**config.mk**
```make
export PLATFORM = asap7
export DESIGN_NAME = sm83_irq_dispatch
export DESIGN_NICKNAME = d
export VERILOG_FILES = /design/src/rtl/sm83_irq_dispatch.sv
export SDC_FILE = /design/constraint.sdc
export NUM_CORES = 1
export LEC_CHECK = 0
export ABC_CLOCK_PERIOD_IN_PS = 345
export BUFFER_PORTS_ARGS = -buffer_cell BUFx2_ASAP7_75t_R
export CORE_ASPECT_RATIO = 0.6
export CORE_MARGIN = 1
export CORE_UTILIZATION = 39
export CORNER = WC
export CTS_BUF_LIST = BUFx16f_ASAP7_75t_R
export CTS_CLUSTER_DIAMETER = 10
export DETAILED_ROUTE_END_ITERATION = 6
export HOLD_SLACK_MARGIN = 10.0
export PLACE_DENSITY = 0.66
export SYNTH_ARGS = -nofsm -noshare
export SYNTH_HDL_FRONTEND = slang
export SYNTH_SLANG_ARGS = --single-unit
```
**constraint.sdc**
```tcl
# times in ps, capacitances in fF
create_clock -name clk -period 345 [get_ports clk]
set_input_delay 34.5 -clock clk [delete_from_list [all_inputs] [get_ports clk]]
set_output_delay 34.5 -clock clk [all_outputs]
set_load 5 [all_outputs]
```
**src/rtl/sm83_irq_dispatch.sv**
```systemverilog
// Interrupt sequencer for the sm83 core: IME with delayed EI, HALT wake-up,
// late fixed-priority arbitration and the 5 M-cycle dispatch pseudo-instruction.
module sm83_irq_dispatch #(
  parameter int unsigned NUM_IRQS   = 8,
  parameter int unsigned ADR_WIDTH  = 16,
  parameter int unsigned VEC_BASE   = 'h40,
  parameter int unsigned VEC_STRIDE = 8
) (
  input  logic                 clk,
  input  logic                 reset,
  input  logic                 mcyc_end,
  input  logic                 instr_end,
  input  logic [NUM_IRQS-1:0]  irq,
  input  logic                 ei,
  input  logic                 di,
  input  logic                 reti,
  input  logic                 halt,
  output logic                 ime,
  output logic                 halted,
  output logic                 int_take,
  output logic                 dispatch,
  output logic [2:0]           disp_m,
  output logic [NUM_IRQS-1:0]  iack,
  output logic [ADR_WIDTH-1:0] vector
);

  localparam int unsigned IDX_W = (NUM_IRQS > 1) ? $clog2(NUM_IRQS) : 1;

  typedef enum logic [2:0] {
    IDLE = 3'd0,
    D0   = 3'd1,
    D1   = 3'd2,
    D2   = 3'd3,
    D3   = 3'd4,
    D4   = 3'd5
  } state_t;

  state_t               state, state_next;
  logic [2:0]           disp_m_next;
  logic                 take_start;
  logic                 arb_now;
  logic                 ei_pend;
  logic                 bnd;
  logic                 any_irq;
  logic                 arb_hit;
  logic [IDX_W-1:0]     arb_idx;
  logic [ADR_WIDTH-1:0] arb_vec;
  logic [NUM_IRQS-1:0]  arb_onehot;

  assign bnd      = mcyc_end & instr_end;
  assign any_irq  = |irq;
  // ei_pend blocks the take so the instruction after EI always runs first
  assign int_take = ime & any_irq & ~dispatch & ~ei_pend;

  // state register; dispatch and disp_m are registered copies of the next state
  always_ff @(posedge clk or posedge reset) begin
    if (reset) begin
      state    <= IDLE;
      dispatch <= 1'b0;
      disp_m   <= 3'd0;
    end else begin
      state    <= state_next;
      dispatch <= (state_next != IDLE);
      disp_m   <= disp_m_next;
    end
  end

  // next-state logic
  always_comb begin
    state_next  = state;
    take_start  = 1'b0;
    arb_now     = 1'b0;
    disp_m_next = 3'd0;
    case (state)
      IDLE: if (bnd && int_take) begin
        state_next = D0;
        take_start = 1'b1;
      end
      D0: if (mcyc_end) state_next = D1;
      D1: if (mcyc_end) state_next = D2;
      D2: if (mcyc_end) state_next = D3;
      D3: if (mcyc_end) begin
        state_next = D4;
        arb_now    = 1'b1;
      end
      D4: if (mcyc_end) state_next = IDLE;
      default: state_next = IDLE;
    endcase
    if (state_next != IDLE) disp_m_next = 3'(state_next) - 3'd1;
  end

  // IME and the one-boundary EI delay
  always_ff @(posedge clk or posedge reset) begin
    if (reset) begin
      ime     <= 1'b0;
      ei_pend <= 1'b0;
    end else if (di || take_start) begin
      ime     <= 1'b0;
      ei_pend <= 1'b0;
    end else begin
      if (reti) ime <= 1'b1;
      if (ei) begin
        ei_pend <= 1'b1;
      end else if (bnd && ei_pend) begin
        ime     <= 1'b1;
        ei_pend <= 1'b0;
      end
    end
  end

  // HALT is entered only with no request pending; any request wakes the core
  always_ff @(posedge clk or posedge reset) begin
    if (reset) begin
      halted <= 1'b0;
    end else if (halt && !any_irq) begin
      halted <= 1'b1;
    end else if (any_irq) begin
      halted <= 1'b0;
    end
  end

  // lowest set request bit wins
  always_comb begin
    arb_hit = 1'b0;
    arb_idx = '0;
    for (int i = NUM_IRQS - 1; i >= 0; i--) begin
      if (irq[i]) begin
        arb_hit = 1'b1;
        arb_idx = IDX_W'(i);
      end
    end
    arb_vec    = ADR_WIDTH'(VEC_BASE + 32'(arb_idx) * VEC_STRIDE);
    arb_onehot = NUM_IRQS'(1) << arb_idx;
  end

  // late arbitration at D4 entry; a cancelled request yields vector 0 and no ack
  always_ff @(posedge clk or posedge reset) begin
    if (reset) begin
      iack   <= '0;
      vector <= '0;
    end else begin
      iack <= '0;
      if (arb_now) begin
        if (arb_hit) begin
          iack   <= arb_onehot;
          vector <= arb_vec;
        end else begin
          vector <= '0;
        end
      end
    end
  end

endmodule

```
==> reports/qor.txt, run 1 <==
cell leakage power: 227 nW
Final setup viols: 0
Top Usage Layer GRT: M2
clock network power share: 0.280
DR pass1 iterations: 2
M4 GRT Util: 0.0353
commonest non-fill, non-tap cell in the layout: BUFx2
max incr delay on CP: 113 ps
Crit. End Element: flip-flop
Root Buffer: BUFx16f
hpwl dp: 269 um
# IOs: 47
worst-case clock buffer depth: 2
most frequent cells in the layout: 52 x BUFx2, 32 x INVx1, 22 x DFFASRHQNx1, 22 x TIEHIx1, 12 x TIELOx1
Slowest cell on crit path: DFFASRHQNx1
Worst EP required: 365 ps
Mapped Area: 16.8 um2
M2 Track Usage GR: 0.124
sequential share of power: 0.299
total gr overflow: 0
die height: 7.09 um
synthesized area per cell: 0.128 um2
TritonCTS Buffers: 3
final hold slack: 19.6 ps
hold crit path type: in -> reg
Power Density: 11000 nW/um2
DR vias/cell: 5.32
outcome: complete, no violations
worst-case clock skew: 1.81 ps
max_cap viols: 0
post-synthesis cell type with the largest combined area: DFFASRHQNx1
max-slew violation count: 0
layout cell share with drive strength beyond 1: 0.365
Yosys cell types: 24
Vias: 1272
worst-path cell chain: BUFx2 > OA21x2 > OR3x1 > INVx1 > NOR2x1 > NOR2x1
Final period util: 0.984
Synth area leaders: DFFASRHQNx1 50%, INVx1 8.8%, BUFx2 6.5%
overall power: 0.000251 W
worst setup margin: 5.43 ps
Worst VDD drop: 0.00367 V
Synth Warn #: 1
Die ar.: 74.3 um2
drt wl/cell: 1.36 um
fin crit period: 340 ps
Crit Path Category: reg -> reg
synthesized flop and latch total: 22
Synth Instances: 131
number of global-route vias before repair: 1191
DR iter-0 viols: 25
Post-route DRC: 0
Synth top area share: 0.496
H-tree levels: 1
Net Sw Frac: 0.366
gpl congestion: 0.518
first-pass GRT wire length: 525 um
Comb power frac: 0.421
Layout Nets: 220
clock-pin slew on the worst setup and hold paths: 15 ps
TritonCTS clock tree: built
row cnt: 18
Max-slew headroom: 0.549
RSZ-0062 raised after global routing: true
n_diodes: 0
largest net degree at the start of global routing: 23
core region area: 40.9 um2
pre-CTS setup slack: 3.58 ps
GR Util All Layers: 0.0555
Reg2Reg Setup Slack: 5 ps
CP most frequent cell: NOR2x1
Worst Path Arrival: 359 ps
M3 Use GR: 0.0972
area grow syn2layout: 35.8%
critical path peak fanout: 5
sequential share of the synthesized area: 0.496
Worst-Skew Late Latency: 50 ps
Initial Util: 0.411
final hold vios: 0
chip width: 10.5 um
clock sink total: 22
Worst Max-Slew Pin Slew: 144 ps
Switch Pwr: 0.0000918 W
number of I/O port buffers: 34
final WL: 326 um
Post-DRT Antenna Nets: 0
CP Launch Type: flip-flop
Pint: 0.000159 W
fmax: 2.94 GHz
area by class of cell:
| cell class | instances | area, um2 |
|---|---|---|
| Fill cell | 248 | 18.1 |
| Sequential cell | 22 | 8.34 |
| Multi-Input combinational cell | 56 | 5.54 |
| Timing Repair Buffer | 53 | 3.88 |
| Inverter | 34 | 1.52 |
| Tie cell | 34 | 1.49 |
| Tap cell | 36 | 1.05 |
| Clock buffer | 3 | 0.962 |
| Clock inverter | 1 | 0.0729 |
critical path: cells and delay by family (launching register included):
family | cells | cell delay (ps)
flops | 1 | 113
simple gates | 3 | 94
buf+inv | 2 | 75
compound gates | 1 | 26
flip-flops by register name, indices dropped and copies added, names as in the netlist:
register  count
state         3
vector        4
disp_m        3
dispatch      1
halted        1
iack          8
ime           1
ei_pend       1
cell usage after synthesis, drive strengths merged:
master	instances
BUF	17
AOI211	2
AOI21	1
NAND2	4
AND3	7
AO22	1
OR4	3
OR3	4
AND5	1
AO21	8
AND2	5
TIELO	1
AOI22	1
AO32	1
TIEHI	1
DFFASRHQN	22
AND4	4
NOR2	7
INV	34
OA21	5
OA211	2
power groups by stage:
stage	clock network (W)	logic [W]	registers [W]
4_1_cts	0.0000707	0.000103	0.0000748
2_1_floorplan	0	0.0000835	0.0000756
3_3_place_gp	0	0.000101	0.0000755
3_5_place_dp	0	0.000102	0.0000755
5_1_grt	0.0000732	0.000111	0.0000755
6_report	0.0000702	0.000105	0.0000749
stage by stage:
stage	TNS [ps]	instance area, um2	instances	utilization
2_1_floorplan	-59.8	18.2	163	-
3_3_place_gp	0	21.5	232	0.526
3_5_place_dp	0	21.5	232	0.526
4_1_cts	0	22.7	237	0.553
5_1_grt	-2.20	22.8	239	0.558
6_report	0	22.8	239	0.558
logic make-up after synthesis:
group                  Yosys count  share of synthesized area
AO/OA/AOI/OAI                   21                      0.137
buffers and inverters           51                      0.171
other                            2                    0.00520
AND/OR/NAND/NOR                 35                      0.192
flip-flops                      22                      0.496
what timing repair did:
| item | in CTS | in global routing |
|---|---|---|
| resized for setup | 0 | 3 |
| hold buffers | 1 | 0 |
| endpoints found under the setup margin | 0 | 3 |
| hold endpoints to repair | 1 | 0 |
| setup buffers | 0 | 2 |
per-layer routing:
| layer | up-vias | wire length (um) |
|---|---|---|
| M1 | 506 | - |
| M2 | 635 | 125 |
| M3 | 108 | 133 |
| M4 | 23 | 48 |
| M5 | 0 | 19 |
| M6 | 0 | 0 |
| M7 | - | 0 |
final timing paths:
path                                        from                     to  cells past startpoint
max                           state[1]$_DFF_PP0_    disp_m[0]$_DFF_PP0_                      6
min                                         halt     halted$_DFFE_PP0P_                      2
max reg2reg                   state[1]$_DFF_PP0_    disp_m[0]$_DFF_PP0_                      6
min reg2reg                vector[5]$_DFFE_PP0P_  vector[5]$_DFFE_PP0P_                      2
max in group asynchronous                  reset  vector[6]$_DFFE_PP0P_                      3
min in group asynchronous                  reset      iack[3]$_DFF_PP0_                      3
No activity file was read; power rests on OpenSTA's default activity.
==> inputs of run 2 (changes only) <==
--- a/config.mk
+++ b/config.mk
@@ -5,6 +5,7 @@
 export SDC_FILE = /design/constraint.sdc
 export NUM_CORES = 1
 export LEC_CHECK = 0
+export ABC_AREA = 1
 export ABC_CLOCK_PERIOD_IN_PS = 345
 export BUFFER_PORTS_ARGS = -buffer_cell BUFx2_ASAP7_75t_R
 export CORE_ASPECT_RATIO = 0.6
@@ -15,7 +16,7 @@
 export CTS_CLUSTER_DIAMETER = 10
 export DETAILED_ROUTE_END_ITERATION = 6
 export HOLD_SLACK_MARGIN = 10.0
-export PLACE_DENSITY = 0.66
+export PLACE_DENSITY = 0.65
 export SYNTH_ARGS = -nofsm -noshare
 export SYNTH_HDL_FRONTEND = slang
 export SYNTH_SLANG_ARGS = --single-unit
==> run 2 against run 1 <==
Net effect:
- sequential cell count unchanged
- sequential power up 0.5%
- total power up 6.7%
- worst hold slack got worse by 2.3 ps
- count of clock-buffer cells in the layout unchanged
- setup slack improved by 3.9 ps
- global-route usage fell by 0.39 points
- synthesized cell count is 5.3% higher
- design area up 5.0%
==> reports/qor.txt, run 2 <==
CP most frequent cell: NAND2x1
Setup crit end: disp_m[1]$_DFF_PP0_
# IOs: 47
Layout Nets: 221
worst-case clock buffer depth: 2
Root Buffer: BUFx16f
Reg2Reg Setup Slack: 9 ps
Crit. End Element: flip-flop
final hold slack: 17.4 ps
Final Non-Filler Cells: 242
Yosys cell types: 20
clock sink total: 22
DR iter-0 viols: 12
clock-pin slew on the worst setup and hold paths: 15 ps
Synth area leaders: DFFASRHQNx1 46%, INVx1 7.5%, NOR2x1 6.8%
number of global-route vias before repair: 1211
Worst Max-Slew Pin Slew: 135 ps
area grow syn2layout: 32.2%
Worst EP required: 363 ps
Initial Util: 0.404
Max-slew headroom: 0.579
hold crit path type: in -> async
top_reg_cell synth: DFFASRHQNx1
gpl congestion: 0.521
simple-gate area share of the yosys netlist: 0.259
overall power: 0.000267 W
top flop regs: iack (8), vector (4)
max FFs per register: 8
largest net degree at the start of global routing: 14
Worst-Skew Late Latency: 50 ps
fin crit period: 336 ps
worst-path cell chain: AND2x4 > NAND2x2 > OAI21x1 > AOI21x1 > NAND2x1 > NAND2x1
sequential share of the synthesized area: 0.460
Comb power frac: 0.458
sequential share of power: 0.282
Crit Path Category: reg -> reg
DR vias/cell: 5.04
cell leakage power: 225 nW
TritonCTS Buffers: 3
Die ar.: 78.7 um2
Synth Warn #: 1
TritonCTS clock tree: built
final hold vios: 0
Adder-Cell Fraction of Synth Area: 0
Final setup viols: 0
Synth Instances: 138
H-tree levels: 1
most frequent cells in the layout: 39 x BUFx2, 30 x INVx1, 22 x DFFASRHQNx1, 22 x TIEHIx1, 14 x NOR2x1
number of I/O port buffers: 34
worst-case clock skew: 1.88 ps
Final period util: 0.973
Total Negative Setup Slacks: 0 ps
total gr overflow: 0
Vias: 1220
row cnt: 19
outcome: complete, no violations
Mapped Area: 18.1 um2
synthesized area per cell: 0.131 um2
Switch Pwr: 0.000108 W
clock network power share: 0.261
Core Util, Final: 0.534
DR pass1 iterations: 2
Net Sw Frac: 0.404
hpwl dp: 289 um
Synth top area share: 0.460
FF-to-FF Start: state[1]$_DFF_PP0_
XOR/XNOR Fraction of Synth Area: 0
Critical Path Source: state[1]$_DFF_PP0_
Pint: 0.000159 W
chip width: 10.8 um
max_cap viols: 0
synthesized flop and latch total: 22
final WL: 321 um
cells on worst reg2reg path: 6
asr flop ratio synth: 1.00
Power Density: 11100 nW/um2
synth cell count leaders: 31 x INVx1, 22 x DFFASRHQNx1, 14 x NOR2x1
commonest non-fill, non-tap cell in the layout: BUFx2
max-slew violation count: 0
Slowest cell on crit path: DFFASRHQNx1
most frequent cell after synthesis: INVx1
largest family of logic cells by synthesized area: simple AND/OR/NAND/NOR gates
reg-to-reg critical path endpoint: disp_m[1]$_DFF_PP0_
CP Launch Type: flip-flop
Worst Path Arrival: 354 ps
drt wl/cell: 1.33 um
Top reg by flops: iack
Post-route DRC: 0
Compound-Gate Fraction of Synth Area: 0.133
Worst VDD drop: 0.00385 V
critical path peak fanout: 4
core region area: 44.9 um2
layout cell share with drive strength beyond 1: 0.333
RSZ-0062 raised after global routing: false
fmax: 2.98 GHz
die height: 7.28 um
Post-DRT Antenna Nets: 0
placed cell count: 234
GR Util All Layers: 0.0517
fill count: 238
post-synthesis cell type with the largest combined area: DFFASRHQNx1
n_diodes: 0
max incr delay on CP: 114 ps
first-pass GRT wire length: 503 um
==> run 2: logic make-up (layout without fill, tap and decap cells) <==
| group | Yosys count | count (layout) |
|---|---|---|
| buf+inv | 49 | 83 |
| simple gates | 44 | 44 |
| flops | 22 | 22 |
| compound gates | 21 | 21 |
| other cells | 2 | 34 |
==> run 2: what timing repair did <==
item	CTS	global route
endpoints found under the setup margin	0	3
setup buffers	0	4
gates resized for setup	0	1
hold buffers	0	0
==> run 2: per-layer routing <==
metal	global-route usage	routed length [um]	vias up
M7	0	0	-
M6	0	0	0
M5	0.0211	17	0
M4	0.0307	37	29
M3	0.108	153	64
M2	0.0943	113	636
M1	-	-	491
==> run 2: power groups by stage <==
stage	clock network, W	logic (W)	registers, W
3_5_place_dp	0	0.000115	0.0000768
6_report	0.0000697	0.000122	0.0000753
2_1_floorplan	0	0.0000907	0.0000764
3_3_place_gp	0	0.000112	0.0000766
4_1_cts	0.0000702	0.000115	0.0000760
5_1_grt	0.0000718	0.000127	0.0000759
==> run 2: area by class of cell <==
type                       instances  area, um2  area share
clock buffer                       3      0.962      0.0401
clock inverter                     1     0.0729     0.00304
inverter                          37       1.75      0.0729
multi-input combinational         65       7.16       0.298
sequential                        22       8.34       0.348
tap                               38       1.11      0.0462
tie                               34       1.49      0.0620
timing repair buffer              42       3.11       0.129
==> run 2: critical path, delay by kind of cell (launching register included) <==
family	cells	cell delay [ps]
AOI/OAI and AO/OA	2	73
DFF	1	114
and+or+nand+nor	4	115
==> run 2: worst min path at each step <==
stage / startpoint / end / slack [ps] / depth (start not counted)
after detailed placement: reset / iack[0]$_DFF_PP0_ / 74 / 2
final: reset / iack[0]$_DFF_PP0_ / 17 / 2
after global placement: reset / iack[4]$_DFF_PP0_ / 73 / 2
after global routing: halt / halted$_DFFE_PP0P_ / 20 / 2
after floorplan: irq[1] / iack[1]$_DFF_PP0_ / 36 / 1
after CTS: reset / iack[0]$_DFF_PP0_ / 19 / 2
==> run 2: per-stage QoR <==
step                worst slack [ps]  cell area, um2
detailed placement              5.75            22.6
finish                          9.31            24.0
global route                    1.86            24.0
global placement                16.4            22.6
floorplan                      0.842            19.6
CTS                             5.36            23.6
==> inputs of run 3 (changes only) <==
--- a/config.mk
+++ b/config.mk
@@ -8,7 +8,6 @@
 export ABC_AREA = 1
 export ABC_CLOCK_PERIOD_IN_PS = 345
 export BUFFER_PORTS_ARGS = -buffer_cell BUFx2_ASAP7_75t_R
-export CORE_ASPECT_RATIO = 0.6
 export CORE_MARGIN = 1
 export CORE_UTILIZATION = 39
 export CORNER = WC
==> run 3 against run 2 <==
Net effect:
- utilization up 2.3 points
- design area up 1.6%
- critical path depth unchanged
- clock power about the same
- via count down 1.6%
- count of clock-buffer cells in the layout unchanged
- routed wire length up 2.2%
- maximum frequency down 0.74%
- worst hold slack better by 0.10 ps
- global-route usage up 0.27 points
- largest cell class unchanged
==> reports/qor.txt, run 3 (synthesis results as in run 2) <==
outcome: complete, no violations
max FFs per register: 8
drt wl/cell: 1.30 um
max_cap viols: 0
worst-case clock buffer depth: 2
worst setup margin: 6.83 ps
Worst-Skew Late Latency: 50 ps
Worst Path Arrival: 358 ps
layout cell share with drive strength beyond 1: 0.338
top flop regs: iack (8), vector (4)
pre-CTS setup slack: 3.52 ps
Post-Place Cell Area: 22.9 um2
Net Sw Frac: 0.408
DR iter-0 viols: 9
hpwl dp: 281 um
Crit. End Element: flip-flop
gpl congestion: 0.502
Pint: 0.000158 W
# IOs: 47
total gr overflow: 0
row cnt: 24
final hold vios: 0
TritonCTS Buffers: 3
Vias: 1200
n_diodes: 0
cell area after layout: 24.4 um2
H-tree levels: 1
commonest non-fill, non-tap cell in the layout: BUFx2
fill count: 236
Die ar.: 77.8 um2
worst-case clock skew: 2.27 ps
DR pass1 iterations: 2
Comb power frac: 0.455
final hold slack: 17.5 ps
first-pass GRT wire length: 542 um
Worst VDD drop: 0.00248 V
most frequent cells in the layout: 40 x BUFx2, 30 x INVx1, 22 x DFFASRHQNx1, 22 x TIEHIx1, 14 x NOR2x1
Final setup viols: 0
max-slew violation count: 0
Top reg by flops: iack
Worst EP required: 364 ps
Switch Pwr: 0.000109 W
clock sink total: 22
clock network power share: 0.260
sequential share of power: 0.285
Crit Path Category: reg -> reg
DR vias/cell: 4.76
clock-pin slew on the worst setup and hold paths: 15 ps
largest net degree at the start of global routing: 14
critical path peak fanout: 3
fmax: 2.96 GHz
fin crit period: 338 ps
Initial Util: 0.415
TritonCTS clock tree: built
GR Util All Layers: 0.0544
Final period util: 0.980
area grow syn2layout: 34.4%
hold crit path type: in -> async
Post-DRT Antenna Nets: 0
Root Buffer: BUFx16f
Core Util, Final: 0.557
number of I/O port buffers: 34
Worst Max-Slew Pin Slew: 134 ps
core region area: 43.7 um2
CP Launch Type: flip-flop
final WL: 328 um
Post-route DRC: 0
Layout Nets: 221
die height: 8.82 um
Power Density: 10900 nW/um2
chip width: 8.82 um
cell leakage power: 225 nW
number of global-route vias before repair: 1241
Max-slew headroom: 0.583
==> run 3: changes by cell type in the layout (fill, tap and decap cells not counted) <==
cell,previous run,this run
BUFx2,39,40
BUFx3,3,2
INVx2,5,6
INVx3,3,2
NAND3x1,2,1
NAND3x2,0,1
==> run 3: layout make-up <==
| cell class | instances | area [um2] | area share |
|---|---|---|---|
| Clock buffer | 3 | 0.962 | 0.0395 |
| Sequential cell | 22 | 8.34 | 0.342 |
| Tie cell | 34 | 1.49 | 0.0610 |
| Timing Repair Buffer | 42 | 3.09 | 0.127 |
| Inverter | 37 | 1.75 | 0.0718 |
| Clock inverter | 1 | 0.0583 | 0.00239 |
| Tap cell | 48 | 1.40 | 0.0574 |
| Multi-Input combinational cell | 65 | 7.29 | 0.299 |
==> run 3: worst max-delay path: stages (launching register included) <==
cell and delay (ps):
DFFASRHQNx1 112, AND2x4 52, NAND2x2 24, OAI21x1 30
AOI21x1 45, NAND2x1 24, NAND2x1 18
==> run 3: layer usage <==
metal  track usage  part of all wire  routed length [um]  vias up
M1               -                 -                   -      491
M2           0.103              0.33                 108      623
M3           0.116              0.50                 163       64
M4          0.0277              0.12                  39       22
M5          0.0178             0.046                  15        0
M6               0                 0                   0        0
M7               0                 0                   0        -
==> run 3: per-stage QoR <==
step	TNS [ps]	std cells	total power [W]
after floorplan	0	170	0.000167
after global placement	0	244	0.000188
after detailed placement	0	244	0.000190
after CTS	0	249	0.000262
after global routing	-0.515	252	0.000275
final	0	252	0.000267
==> run 3: path summary, 6_finish.rpt <==
kind / start / cells past startpoint / to / slack [ps]
setup / recovery: state[0]$_DFF_PP0_ / 6 / disp_m[1]$_DFF_PP0_ / 7
hold reg to reg: vector[4]$_DFFE_PP0P_ / 2 / vector[4]$_DFFE_PP0P_ / 102
hold / removal: reset / 2 / state[1]$_DFF_PP0_ / 17
max in group asynchronous: reset / 3 / iack[5]$_DFF_PP0_ / 223
setup reg to reg: state[0]$_DFF_PP0_ / 6 / disp_m[1]$_DFF_PP0_ / 7
min in group clk: irq[1] / 2 / iack[1]$_DFF_PP0_ / 21
==> run 3: power by group through the flow <==
stage	Sequential [W]	Clock, W	Combinational (W)
after floorplan	0.0000764	0	0.0000907
after global placement	0.0000767	0	0.000111
after detailed placement	0.0000771	0	0.000113
after CTS	0.0000761	0.0000703	0.000116
after global routing	0.0000767	0.0000715	0.000127
final	0.0000759	0.0000694	0.000121
==> run 3: what timing repair did <==
item,CTS,global route
pin swaps,0,3
gates resized for setup,0,2
hold buffers,0,0
setup buffers,1,3
endpoints found under the setup margin,2,2
